--- src/rtl/mul_dispatcher_if.sv ---
// mul_dispatcher_if: operand, multiplier and result signal bundle for mul_dispatcher
interface mul_dispatcher_if #(parameter int DEPTH = 4);
    logic                   in_valid, in_ready;
    logic [31:0]            in_a, in_b;
    logic                   mul_start, mul_end;
    logic [31:0]            mul_a, mul_b;
    logic [63:0]            mul_prod;
    logic                   out_valid, out_ready;
    logic [63:0]            out_prod;
    logic                   busy, timeout_err;
    logic [$clog2(DEPTH):0] level;
    modport slave (
        input  in_valid, in_a, in_b, mul_end, mul_prod, out_ready,
        output in_ready, mul_start, mul_a, mul_b, out_valid, out_prod, busy, timeout_err, level
    );
    modport master (
        output in_valid, in_a, in_b, mul_end, mul_prod, out_ready,
        input  in_ready, mul_start, mul_a, mul_b, out_valid, out_prod, busy, timeout_err, level
    );
endinterface

--- src/rtl/mul_dispatcher.sv ---
// mul_dispatcher: queues operand pairs and feeds them one at a time to an external multiplier
module mul_dispatcher #(
    parameter int DEPTH   = 4,
    parameter int TIMEOUT = 255
) (
    input logic              clock,
    input logic              reset,
    mul_dispatcher_if.slave  disp_io
);
    localparam int AW = $clog2(DEPTH);
    localparam int CW = $clog2(TIMEOUT + 1);
    typedef enum logic [1:0] {IDLE, ISSUE, WAIT} state_t;
    state_t        state_q;
    logic [63:0]   fifo_q [DEPTH];
    logic [AW-1:0] wr_ptr_q, rd_ptr_q;
    logic [AW:0]   level_q, level_d;
    logic [CW-1:0] wait_cnt_q;
    logic          mul_end_q, mul_start_q, out_valid_q, timeout_err_q;
    logic [31:0]   mul_a_q, mul_b_q;
    logic [63:0]   out_prod_q;
    logic          push, pop, rise;
    // level reaches DEPTH exactly when its top bit is set
    assign disp_io.in_ready    = !level_q[AW];
    assign push                = disp_io.in_valid && !level_q[AW];
    assign pop                 = state_q == IDLE && level_q != '0 && !out_valid_q;
    assign rise                = disp_io.mul_end && !mul_end_q;
    assign level_d             = level_q + (AW+1)'(push) - (AW+1)'(pop);
    assign disp_io.mul_start   = mul_start_q;
    assign disp_io.mul_a       = mul_a_q;
    assign disp_io.mul_b       = mul_b_q;
    assign disp_io.out_valid   = out_valid_q;
    assign disp_io.out_prod    = out_prod_q;
    assign disp_io.busy        = state_q != IDLE;
    assign disp_io.timeout_err = timeout_err_q;
    assign disp_io.level       = level_q;
    always_ff @(posedge clock) begin
        if (reset) begin
            state_q       <= IDLE;
            wr_ptr_q      <= '0;
            rd_ptr_q      <= '0;
            level_q       <= '0;
            wait_cnt_q    <= '0;
            mul_end_q     <= 1'b0;
            mul_start_q   <= 1'b0;
            out_valid_q   <= 1'b0;
            timeout_err_q <= 1'b0;
            mul_a_q       <= '0;
            mul_b_q       <= '0;
            out_prod_q    <= '0;
        end else begin
            mul_end_q <= disp_io.mul_end;
            level_q   <= level_d;
            if (push) begin
                fifo_q[wr_ptr_q] <= {disp_io.in_a, disp_io.in_b};
                wr_ptr_q         <= wr_ptr_q + 1'b1;
            end
            if (out_valid_q && disp_io.out_ready) out_valid_q <= 1'b0;
            case (state_q)
                IDLE: if (pop) begin
                    {mul_a_q, mul_b_q} <= fifo_q[rd_ptr_q];
                    rd_ptr_q           <= rd_ptr_q + 1'b1;
                    mul_start_q        <= 1'b1;
                    state_q            <= ISSUE;
                end
                ISSUE: begin
                    mul_start_q <= 1'b0;
                    wait_cnt_q  <= '0;
                    state_q     <= WAIT;
                end
                WAIT: if (rise) begin
                    out_prod_q  <= disp_io.mul_prod;
                    out_valid_q <= 1'b1;
                    state_q     <= IDLE;
                end else if (wait_cnt_q == CW'(TIMEOUT - 1)) begin
                    timeout_err_q <= 1'b1;
                    state_q       <= IDLE;
                end else begin
                    wait_cnt_q <= wait_cnt_q + 1'b1;
                end
                default: state_q <= IDLE;
            endcase
        end
    end
endmodule
--- src/flat_wrapper.sv ---
// flat-port wrapper written by rule: the top's interface ports become plain ports
module mul_dispatcher_flat 
#(
    parameter int DEPTH   = 4,
    parameter int TIMEOUT = 255
)
  (clock, reset, disp_io_in_valid, disp_io_in_a, disp_io_in_b, disp_io_mul_end, disp_io_mul_prod, disp_io_out_ready, disp_io_in_ready, disp_io_mul_start, disp_io_mul_a, disp_io_mul_b, disp_io_out_valid, disp_io_out_prod, disp_io_busy, disp_io_timeout_err, disp_io_level);
  mul_dispatcher_if #(.DEPTH(DEPTH)) disp_io_i ();
  input logic clock;
  input logic reset;
  input wire logic [$bits(disp_io_i.in_valid)-1:0] disp_io_in_valid;
  input wire logic [$bits(disp_io_i.in_a)-1:0] disp_io_in_a;
  input wire logic [$bits(disp_io_i.in_b)-1:0] disp_io_in_b;
  input wire logic [$bits(disp_io_i.mul_end)-1:0] disp_io_mul_end;
  input wire logic [$bits(disp_io_i.mul_prod)-1:0] disp_io_mul_prod;
  input wire logic [$bits(disp_io_i.out_ready)-1:0] disp_io_out_ready;
  output wire logic [$bits(disp_io_i.in_ready)-1:0] disp_io_in_ready;
  output wire logic [$bits(disp_io_i.mul_start)-1:0] disp_io_mul_start;
  output wire logic [$bits(disp_io_i.mul_a)-1:0] disp_io_mul_a;
  output wire logic [$bits(disp_io_i.mul_b)-1:0] disp_io_mul_b;
  output wire logic [$bits(disp_io_i.out_valid)-1:0] disp_io_out_valid;
  output wire logic [$bits(disp_io_i.out_prod)-1:0] disp_io_out_prod;
  output wire logic [$bits(disp_io_i.busy)-1:0] disp_io_busy;
  output wire logic [$bits(disp_io_i.timeout_err)-1:0] disp_io_timeout_err;
  output wire logic [$bits(disp_io_i.level)-1:0] disp_io_level;
  assign disp_io_i.in_valid = disp_io_in_valid;
  assign disp_io_i.in_a = disp_io_in_a;
  assign disp_io_i.in_b = disp_io_in_b;
  assign disp_io_i.mul_end = disp_io_mul_end;
  assign disp_io_i.mul_prod = disp_io_mul_prod;
  assign disp_io_i.out_ready = disp_io_out_ready;
  assign disp_io_in_ready = disp_io_i.in_ready;
  assign disp_io_mul_start = disp_io_i.mul_start;
  assign disp_io_mul_a = disp_io_i.mul_a;
  assign disp_io_mul_b = disp_io_i.mul_b;
  assign disp_io_out_valid = disp_io_i.out_valid;
  assign disp_io_out_prod = disp_io_i.out_prod;
  assign disp_io_busy = disp_io_i.busy;
  assign disp_io_timeout_err = disp_io_i.timeout_err;
  assign disp_io_level = disp_io_i.level;
  mul_dispatcher #(.DEPTH(DEPTH), .TIMEOUT(TIMEOUT)) u_core (.clock(clock), .reset(reset), .disp_io(disp_io_i));
endmodule
--- config.mk ---
export PLATFORM = ihp-sg13g2
export DESIGN_NAME = mul_dispatcher_flat
export DESIGN_NICKNAME = d
export VERILOG_FILES = /design/src/rtl/mul_dispatcher_if.sv /design/src/rtl/mul_dispatcher.sv /design/src/flat_wrapper.sv
export SDC_FILE = /design/constraint.sdc
export NUM_CORES = 1
export LEC_CHECK = 0
export BUFFER_PORTS_ARGS = -buffer_cell sg13g2_buf_2
export CAP_MARGIN = 20
export CORE_MARGIN = 20
export CORE_UTILIZATION = 50
export CTS_BUF_LIST = sg13g2_buf_8
export CTS_CLUSTER_DIAMETER = 50
export DETAILED_ROUTE_END_ITERATION = 10
export GPL_ROUTABILITY_DRIVEN = 0
export PLACE_DENSITY = 0.8
export SYNTH_ARGS = -nofsm -noshare
export SYNTH_HDL_FRONTEND = slang
export SYNTH_SLANG_ARGS = --single-unit
--- constraint.sdc ---
create_clock -name clock -period 1.5 [get_ports clock]
set_input_delay 0.15 -clock clock [delete_from_list [all_inputs] [get_ports clock]]
set_output_delay 0.15 -clock clock [all_outputs]
set_load 0.005 [all_outputs]
==> results by stage, run 1 <==
Status:
- The flow ran to the end, but the final reports show violations.
- The checks that failed: fanout limit.

Timing:
- Setup repair after global routing left no endpoint under its margin.
- The total negative setup slack is 0 ns.
- At the pin with the least slew margin, the transition time is 0.3104 ns.
- The final critical path time including I/O delays and setup is 1.364 ns.
- The worst pin sits at a relative slew slack of 0.8762.
- The max-fanout violation count is 1.
- Timing would allow up to 0.7333 GHz.
- Setup slack closes at 0.1363 ns.
- The final count of hold timing violations is 0.
- The period utilization is 0.9091.
- Clock skew on the completed layout was measured at 0.01171 ns.
- The setup-violating endpoint count in the final report is 0.
- Final hold analysis gives a worst-case slack of 0.03225 ns.
- The number of max-slew violations in the final report was 0.

Hold path:
- The class of the worst hold path is in -> reg.
- The instance count along the most critical hold path is 2.
- The worst-case hold path end point is u_core.fifo_q[0][50]$_DFFE_PP_.
- In this run the most critical hold path is launched from disp_io_in_a[18].

Placement:
- The post-placement cell area is 0.03780 mm².
- Port buffering added 268 buffers.
- The pre-CTS setup slack is 0.08924 ns.
- After legalization and detailed placement, the total HPWL measured 47190 µm.

Setup path:
- Data on the critical path arrives at its endpoint at 1.56 ns.
- Together, buffers and inverters on the worst path number 3.
- The data required time at the worst endpoint is 1.70 ns.
- On the critical path the largest part of the delay comes from buffers and inverters.
- In this run the critical register-to-register path is captured at u_core.disp_io.out_prod[49]$_SDFFE_PP0P_.
- The signal on the critical path passes through buf_1, nor2b_2, nand3b_1, buf_1, buf_1, nand2_1, a21oi_1.
- The top fanout value on the critical path is 8.
- The most numerous cell on the critical path is buf_1.
- Measured in cells, the most critical reg-to-reg path has a length of 7.
- The type of element launching the critical path is a register.
- The minimum setup slack among reg-to-reg paths is 0.14 ns.
- The worst setup path is of the reg -> reg kind.
- The cell with the largest stage delay on the worst path is buf_1.
- The launch point of the worst reg-to-reg path is u_core.state_q[0]$_SDFFE_PP0P_.
- STA classifies the critical path endpoint as a register.
- The delay of the slowest cell on the worst path is 0.23 ns.

Logic synthesis:
- The summed instance area of the synthesized netlist is 0.03244 mm².
- For this run, the number of Yosys warnings is 1.
- Counting distinct cell types in the post-synthesis netlist gives 38.
- The dominant register cell in the synthesized netlist is dfrbpq_1.
- The share of the Yosys chip area taken by registers is 0.6116.
- In the synthesized netlist, the number of instances is 1320.
- The synthesis-stage register bit count is 405.
- After synthesis, the mean cell area works out to 24.57 µm².

Global routing:
- The total routing usage reported by global routing is 0.09790.
- The number of antenna violations at the first check in global routing is 0.
- The first global-routing pass estimated 99010 µm of wire.
- Entering global routing, the biggest net connects 17 pins.
- The remaining global-route overflow is 0.
- The number of global-route vias before repair is 13.35k.

Finish:
- The post-layout instance area is 0.04202 mm².
- For this run, the share of the core covered by cells in the final layout is 0.6621.
- The count of inserted antenna diode cells is 0.
- The synthesis-to-finish area growth is 29.54%.
- The proportion of layout cells with a drive suffix above 1 is 0.1907.
- The number of nets in the layout is 2380.

Floorplanning:
- The placeable core region is 0.06347 mm².
- The top-level I/O count is 269.
- The effective utilization at floorplan is 0.5111.
- The die boundary width is 294.7 µm.
- The design received a total of 0 well taps at floorplan.
- The number of core rows is 66.
- The die covers 0.08685 mm².
- The die is 294.7 µm tall.

Clock network:
- Post-CTS timing repair inserted 0 buffers for setup.
- The H-tree level count is 4.
- Counting every sink on the clock net gives 405.
- No sink is reached through more buffers than the 3 on the longest clock path.
- The latest clock arrival within the worst-skew pair is 0.34 ns.
- The clock tree from TritonCTS is built.
- The clock-pin slew on the worst setup and hold paths is 0.04 ns.
- Buffers inserted during clock tree synthesis total 79.
- The root cell of the clock tree is buf_8.

Drt:
- The total via count in the routed design is 12.68k.
- The number of design rule violations left after detail routing is 0.
- After detailed routing, the average wire length per cell comes to 29.21 µm.
- Dividing the detail-routed via count by the number of cells gives 5.570.
- The first TritonRoute pass finished after 4 iterations.
- After detailed routing, the total wire length is 66470 µm.
- The detail route stage leaves a number of antenna-violating nets equal to 0.
- The starting DRC count in detailed routing is 731.

Pwr:
- In this run the static leakage power is 1671 nW.
- The worst supply voltage drop on vdd is 9135 µV.
- The power density of the placed cells is 705.4 mW/mm².

Job:
- The number of max-cap violations is 0.
-- layer usage --
metal	wire length (µm)	part of all wire	vias to the layer above	GRT usage
Metal2	35040	0.53	5841	0.2412
Metal1	-	-	6523	-
Metal4	1908	0.029	8	0.004663
Metal3	29400	0.44	306	0.1544
Metal5	131	0.0020	-	0.0003990
-- cell usage after synthesis (2+ instances only) --
master | instances | area share
dfrbpq_1 | 405 | 0.61
nand2_1 | 268 | 0.060
mux2_1 | 258 | 0.14
a21oi_1 | 141 | 0.039
mux4_1 | 64 | 0.075
buf_4 | 29 | 0.013
buf_1 | 25 | 0.0056
buf_2 | 22 | 0.0062
buf_8 | 22 | 0.016
nor2_1 | 14 | 0.0031
inv_1 | 9 | 0.0015
o21ai_1 | 7 | 0.0020
nand3_1 | 6 | 0.0017
or2_1 | 6 | 0.0017
a221oi_1 | 5 | 0.0022
nor2b_1 | 3 | 0.00084
nor3_1 | 3 | 0.00084
or4_1 | 3 | 0.0013
xnor2_1 | 3 | 0.0013
and2_1 | 2 | 0.00056
and4_1 | 2 | 0.00089
buf_16 | 2 | 0.0028
nand2_2 | 2 | 0.00067
nand2b_1 | 2 | 0.00056
nand4_1 | 2 | 0.00067
nor4_1 | 2 | 0.00067
nor4_2 | 2 | 0.0013
-- stage by stage --
step,instances,power [mW]
6_report,2276,29.64
5_1_grt,2276,30.56
4_1_cts,2254,29.63
3_5_place_dp,2051,21.93
3_3_place_gp,2051,21.75
2_1_floorplan,1724,20.82
-- sequential cells by signal, summed over array words and instances, names as in the netlist --
name,flops
u_core.fifo_q,256
u_core.disp_io.mul_b,32
u_core.wr_ptr_q,2
u_core.mul_end_q,1
u_core.disp_io.level,3
u_core.disp_io.out_valid,1
u_core.disp_io.timeout_err,1
u_core.disp_io.mul_a,32
u_core.disp_io.out_prod,64
u_core.disp_io.mul_start,1
u_core.state_q,2
u_core.rd_ptr_q,2
u_core.wait_cnt_q,8
-- worst max-delay path by stage --
stage / start / to / depth (start not counted)
2_1_floorplan: u_core.state_q[1]$_SDFFE_PP0P_ / u_core.disp_io.mul_a[0]$_SDFFE_PP0P_ / 9
3_3_place_gp: u_core.disp_io.level[2]$_SDFF_PP0_ / u_core.disp_io.mul_a[23]$_SDFFE_PP0P_ / 7
3_5_place_dp: u_core.disp_io.level[2]$_SDFF_PP0_ / u_core.disp_io.mul_a[25]$_SDFFE_PP0P_ / 7
4_1_cts: u_core.disp_io.level[2]$_SDFF_PP0_ / u_core.disp_io.mul_a[25]$_SDFFE_PP0P_ / 7
5_1_grt: u_core.state_q[0]$_SDFFE_PP0P_ / u_core.disp_io.out_prod[49]$_SDFFE_PP0P_ / 7
6_report: u_core.state_q[0]$_SDFFE_PP0P_ / u_core.disp_io.out_prod[49]$_SDFFE_PP0P_ / 7
-- where the power goes --
group	total [mW]	internal, mW	switching [mW]
clock	7.60	4.58	3.02
sequential	18.3	17.5	0.778
combinational	3.74	2.32	1.43
total	29.6	24.4	5.22
-- worst reg2reg max path, stage by stage, from the launching register on --
cell and delay (ns):
dfrbpq_1 0.22, buf_1 0.19, nor2b_2 0.09, nand3b_1 0.06, buf_1 0.16, buf_1 0.23, nand2_1 0.13, a21oi_1 0.14
-- cell families (layout without fill, tap and decap cells) --
kind of cell	Yosys count	count (layout)	synth area share
DFF	405	405	0.6116
xor gates and xnor gates	4	4	0.001790
buffers and inverters	110	662	0.04536
other	1	405	0.0002237
muxes	322	322	0.2195
AOI/OAI and AO/OA	155	155	0.04441
and+or+nand+nor	323	323	0.07708
-- final cells by class --
type	count	area [µm²]
fill	2741	21450
sequential	405	19840
multi-input combinational	804	11130
timing repair buffer	542	5723
tie	405	2939
clock buffer	92	2170
clock inverter	18	159.7
inverter	10	59.88
-- cell usage in the layout (no fill, tap or decap), types with 3 or more instances in the layout --
cell type	count
dfrbpq_1	405
tiehi	405
buf_2	299
nand2_1	268
mux2_1	258
a21oi_1	141
dlygate4sd3_1	115
buf_1	110
buf_8	100
mux4_1	64
nor2_1	14
inv_1	13
buf_4	10
inv_2	8
o21ai_1	7
nand3_1	6
inv_4	5
a221oi_1	5
or2_1	5
or4_1	3
nor2b_1	3
xnor2_1	3
-- what timing repair did --
action                                  4_1_cts  5_1_grt
resized for setup                             0        5
endpoints found under the setup margin        0       24
hold endpoints to repair                    116       42
hold buffers                                 93       22
Power figures use the tool's default switching activity.
==> inputs of run 2 (changes only) <==
Settings changed: CAP_MARGIN 20 to default, RECOVER_POWER from default to 25.
==> run 2 against run 1 <==
The run still ends with fanout limit unresolved. Combinational power fell by 1%. Register-to-register slack about the same. Non-clock buffer count unchanged. Routed wire length decreased by 0.19%. Power shrank 0.23%. Critical path depth unchanged. Clock-buffer cell count unchanged. Core utilization down 0.38 points. Critical endpoint is now u_core.disp_io.mul_a[8]$_SDFFE_PP0P_. Clock power barely moved. Maximum frequency increased by 0.90%. Sequential power hardly changed.
==> results by stage, run 2 (synthesized netlist as in run 1, its figures left out) <==
Finish:
- The number of nets in the layout was 2380 (unchanged).
- The flip-flop count of the largest register after layout is 256 (unchanged).
- The register with the most flip-flops is u_core.fifo_q.
- The count of inserted antenna diode cells is 0 (unchanged).
- The post-layout instance area is 0.04178 mm² (-0.57%).
- The proportion of layout cells with a drive suffix above 1 is 0.1327 (-0.05800).
- Leaving out fill and tap cells, the most frequent cells in the layout are dfrbpq_1 (405), tiehi (405), nand2_1 (268).
- Compared with the post-synthesis result, the final layout area differs by 28.80%.
- The fill cell total of the finished layout was 2816 (+2.7%).

Timing:
- The final count of hold timing violations came to 0 (unchanged).
- The max-fanout violation count is 1 (unchanged).
- The transition time of the tightest slew-check pin came to 0.3096 ns (-0.0008481 ns).
- The number of max-slew violations in the final report is 0 (unchanged).
- The maximum frequency from static timing analysis is 0.7399 GHz (+0.90%).
- The total negative setup slack is 0 ns (unchanged).
- The setup-violating endpoint count in the final report was 0 (unchanged).
- The final critical path time including I/O delays and setup is 1.352 ns (-0.01213 ns).
- The final setup skew is 0.01239 ns (+0.0006747 ns).
- The worst-case headroom to the max-slew limit is 0.8765 (about the same).
- Setup repair after global routing left no endpoint under its margin.
- The period utilization is 0.9010 (-0.008086).

Hold path:
- The class of the worst hold path is in -> reg.
- The instance count along the most critical hold path is 2 (unchanged).

Floorplanning:
- The placeable core region is 0.06347 mm² (unchanged).
- The number of core rows is 66 (unchanged).
- The full die area is 0.08685 mm² (unchanged).
- The well-tap cell count is 0 (unchanged).
- The die boundary width came to 294.7 µm (unchanged).
- The vertical die dimension is 294.7 µm (unchanged).
- The effective utilization at floorplan came to 0.5111 (unchanged).
- The top-level I/O count is 269 (unchanged).

Drt:
- The routed length on Metal4 came to 1971 µm (+3.3%).
- The ratio of routed vias to standard cells is 5.571 (about the same).
- The detailed-routed wire length on Metal3 was 29350 µm (-0.17%).
- The routed wirelength normalized by instance count is 29.15 µm (-0.19%).
- The Metal2 wire length is 34880 µm (-0.45%).
- The number of iterations in the first detailed-routing pass was 5 (+1).
- The number of design rule violations left after detail routing came to 0 (unchanged).
- The starting DRC count in detailed routing was 810 (+11%).
- The final antenna-violating net count was 0 (unchanged).
- The total via count in the routed design is 12.68k (+0.0079%).
- The total wire length after detailed routing is 66350 µm (-0.19%).

Pwr:
- The leakage component of the power was 1667 nW (-0.29%).
- The power density of the placed cells is 707.8 mW/mm² (+0.34%).
- The worst supply voltage drop on vdd came to 9095 µV (-0.43%).

Clock network:
- In this run the clock root is driven by a buf_8.
- The clock tree from TritonCTS is built.
- The number of buffers created by CTS is 79 (unchanged).
- The H-tree level count was 4 (unchanged).
- The maximum clock path buffer count is 3 (unchanged).
- The number of buffers added for setup after CTS is 0 (unchanged).
- The clock-pin slew on the worst setup and hold paths was 0.03 ns (about the same).
- The latest clock arrival within the worst-skew pair is 0.34 ns (about the same).
- The clock sink count is 405 (unchanged).

Setup path:
- The arrival time of the worst setup path is 1.56 ns (about the same).
- The number of buffers and inverters on the critical path is 3 (unchanged).
- The worst setup path is captured at a register.
- The classification of the worst setup path is reg -> reg.
- The cell class contributing the biggest share of worst-path delay is simple AND/OR/NAND/NOR gates.
- The cell count along the critical path is 7 (unchanged).
- The delay of the slowest cell on the worst path is 0.23 ns (about the same).
- The number of cell instances on the worst register-to-register path came to 7 (unchanged).
- The data required time at the worst endpoint is 1.71 ns (about the same).
- The most numerous cell on the critical path is buf_1.
- STA classifies the critical path startpoint as a register.
- The slowest stage of the critical path belongs to the cell dfrbpq_1.
- The signal on the critical path passes through buf_1, nor3_1, or2_2, buf_2, buf_1, nand2_1, a21oi_1.
- The top fanout value on the critical path is 8 (unchanged).

Status:
- The checks that failed: fanout limit.
- The flow ran to the end, but the final reports show violations.

Global routing:
- The maximum number of pins on one net before global-route repair was 17 (unchanged).
- The number of global-route vias before repair is 13.35k (unchanged).
- The total routing usage reported by global routing came to 0.09790 (unchanged).
- The remaining global-route overflow came to 0 (unchanged).
- The first-pass GRT wire length was 99010 µm (unchanged).
- The number of antenna violations at the first check in global routing is 0 (unchanged).

Placement:
- The number of buffer cells added on primary ports is 268 (unchanged).
- The post-placement cell area is 0.03780 mm² (unchanged).
- The half-perimeter wire length after placement is 47190 µm (unchanged).

Job:
- The number of max-cap violations is 0 (unchanged).
## run 2: cell count changes in the layout (fill, tap and decap cells not counted)
| cell | before | now |
|---|---|---|
| buf_1 | 110 | 242 |
| buf_2 | 299 | 167 |
## run 2: report_power, final
part | internal [mW] | switching (mW)
Combinational | 2.26 | 1.42
Clock | 4.58 | 3.01
Sequential | 17.5 | 0.773
## run 2: repair_timing
action	CTS	global route
resized for setup	0	5
hold endpoints to repair	116	42
hold buffers	93	22
setup endpoints to repair	0	24
## run 2: layout make-up
type                       instances  area [µm²]  share of cell area
sequential                       405       19840              0.4749
multi-input combinational        804       11130              0.2663
tie                              405        2939             0.07035
clock inverter                    18       159.7            0.003822
inverter                          10       59.88            0.001433
clock buffer                      92        2170             0.05194
timing repair buffer             542        5483              0.1312
## run 2: worst reg2reg max path: stages, from the launching register on
cell and delay [ns]:
dfrbpq_1 0.23, buf_1 0.12, nor3_1 0.19, or2_2 0.17, buf_2 0.14, buf_1 0.19, nand2_1 0.10, a21oi_1 0.09
## run 2: final timing paths
check / from / end / slack, ns
worst min-delay path: disp_io_in_a[18] / u_core.fifo_q[0][50]$_DFFE_PP_ / 0.03
worst max-delay path: u_core.disp_io.level[2]$_SDFF_PP0_ / u_core.disp_io.mul_a[8]$_SDFFE_PP0P_ / 0.15
worst max register to register: u_core.disp_io.level[2]$_SDFF_PP0_ / u_core.disp_io.mul_a[8]$_SDFFE_PP0P_ / 0.15
worst min register to register: u_core.disp_io.mul_a[13]$_SDFFE_PP0P_ / u_core.disp_io.mul_a[13]$_SDFFE_PP0P_ / 0.29
## run 2: routing by layer
metal,global-route usage,share of wire
Metal5,0.0003990,0.0022
Metal4,0.004663,0.030
Metal3,0.1544,0.44
Metal2,0.2412,0.53
## run 2: metrics by stage
step	power, mW	std cells	setup slack (ns)	hold WS (ns)	util
finish	29.57	2276	0.1484	0.03272	0.6583
global route	30.51	2276	0.01771	0.0004224	0.6583
CTS	29.63	2254	0.07067	0.00001082	0.6562
detailed placement	21.93	2051	0.08924	0.2895	0.5955
global placement	21.75	2051	0.1631	0.2849	0.5955
floorplan	20.82	1724	0.4339	0.2401	-
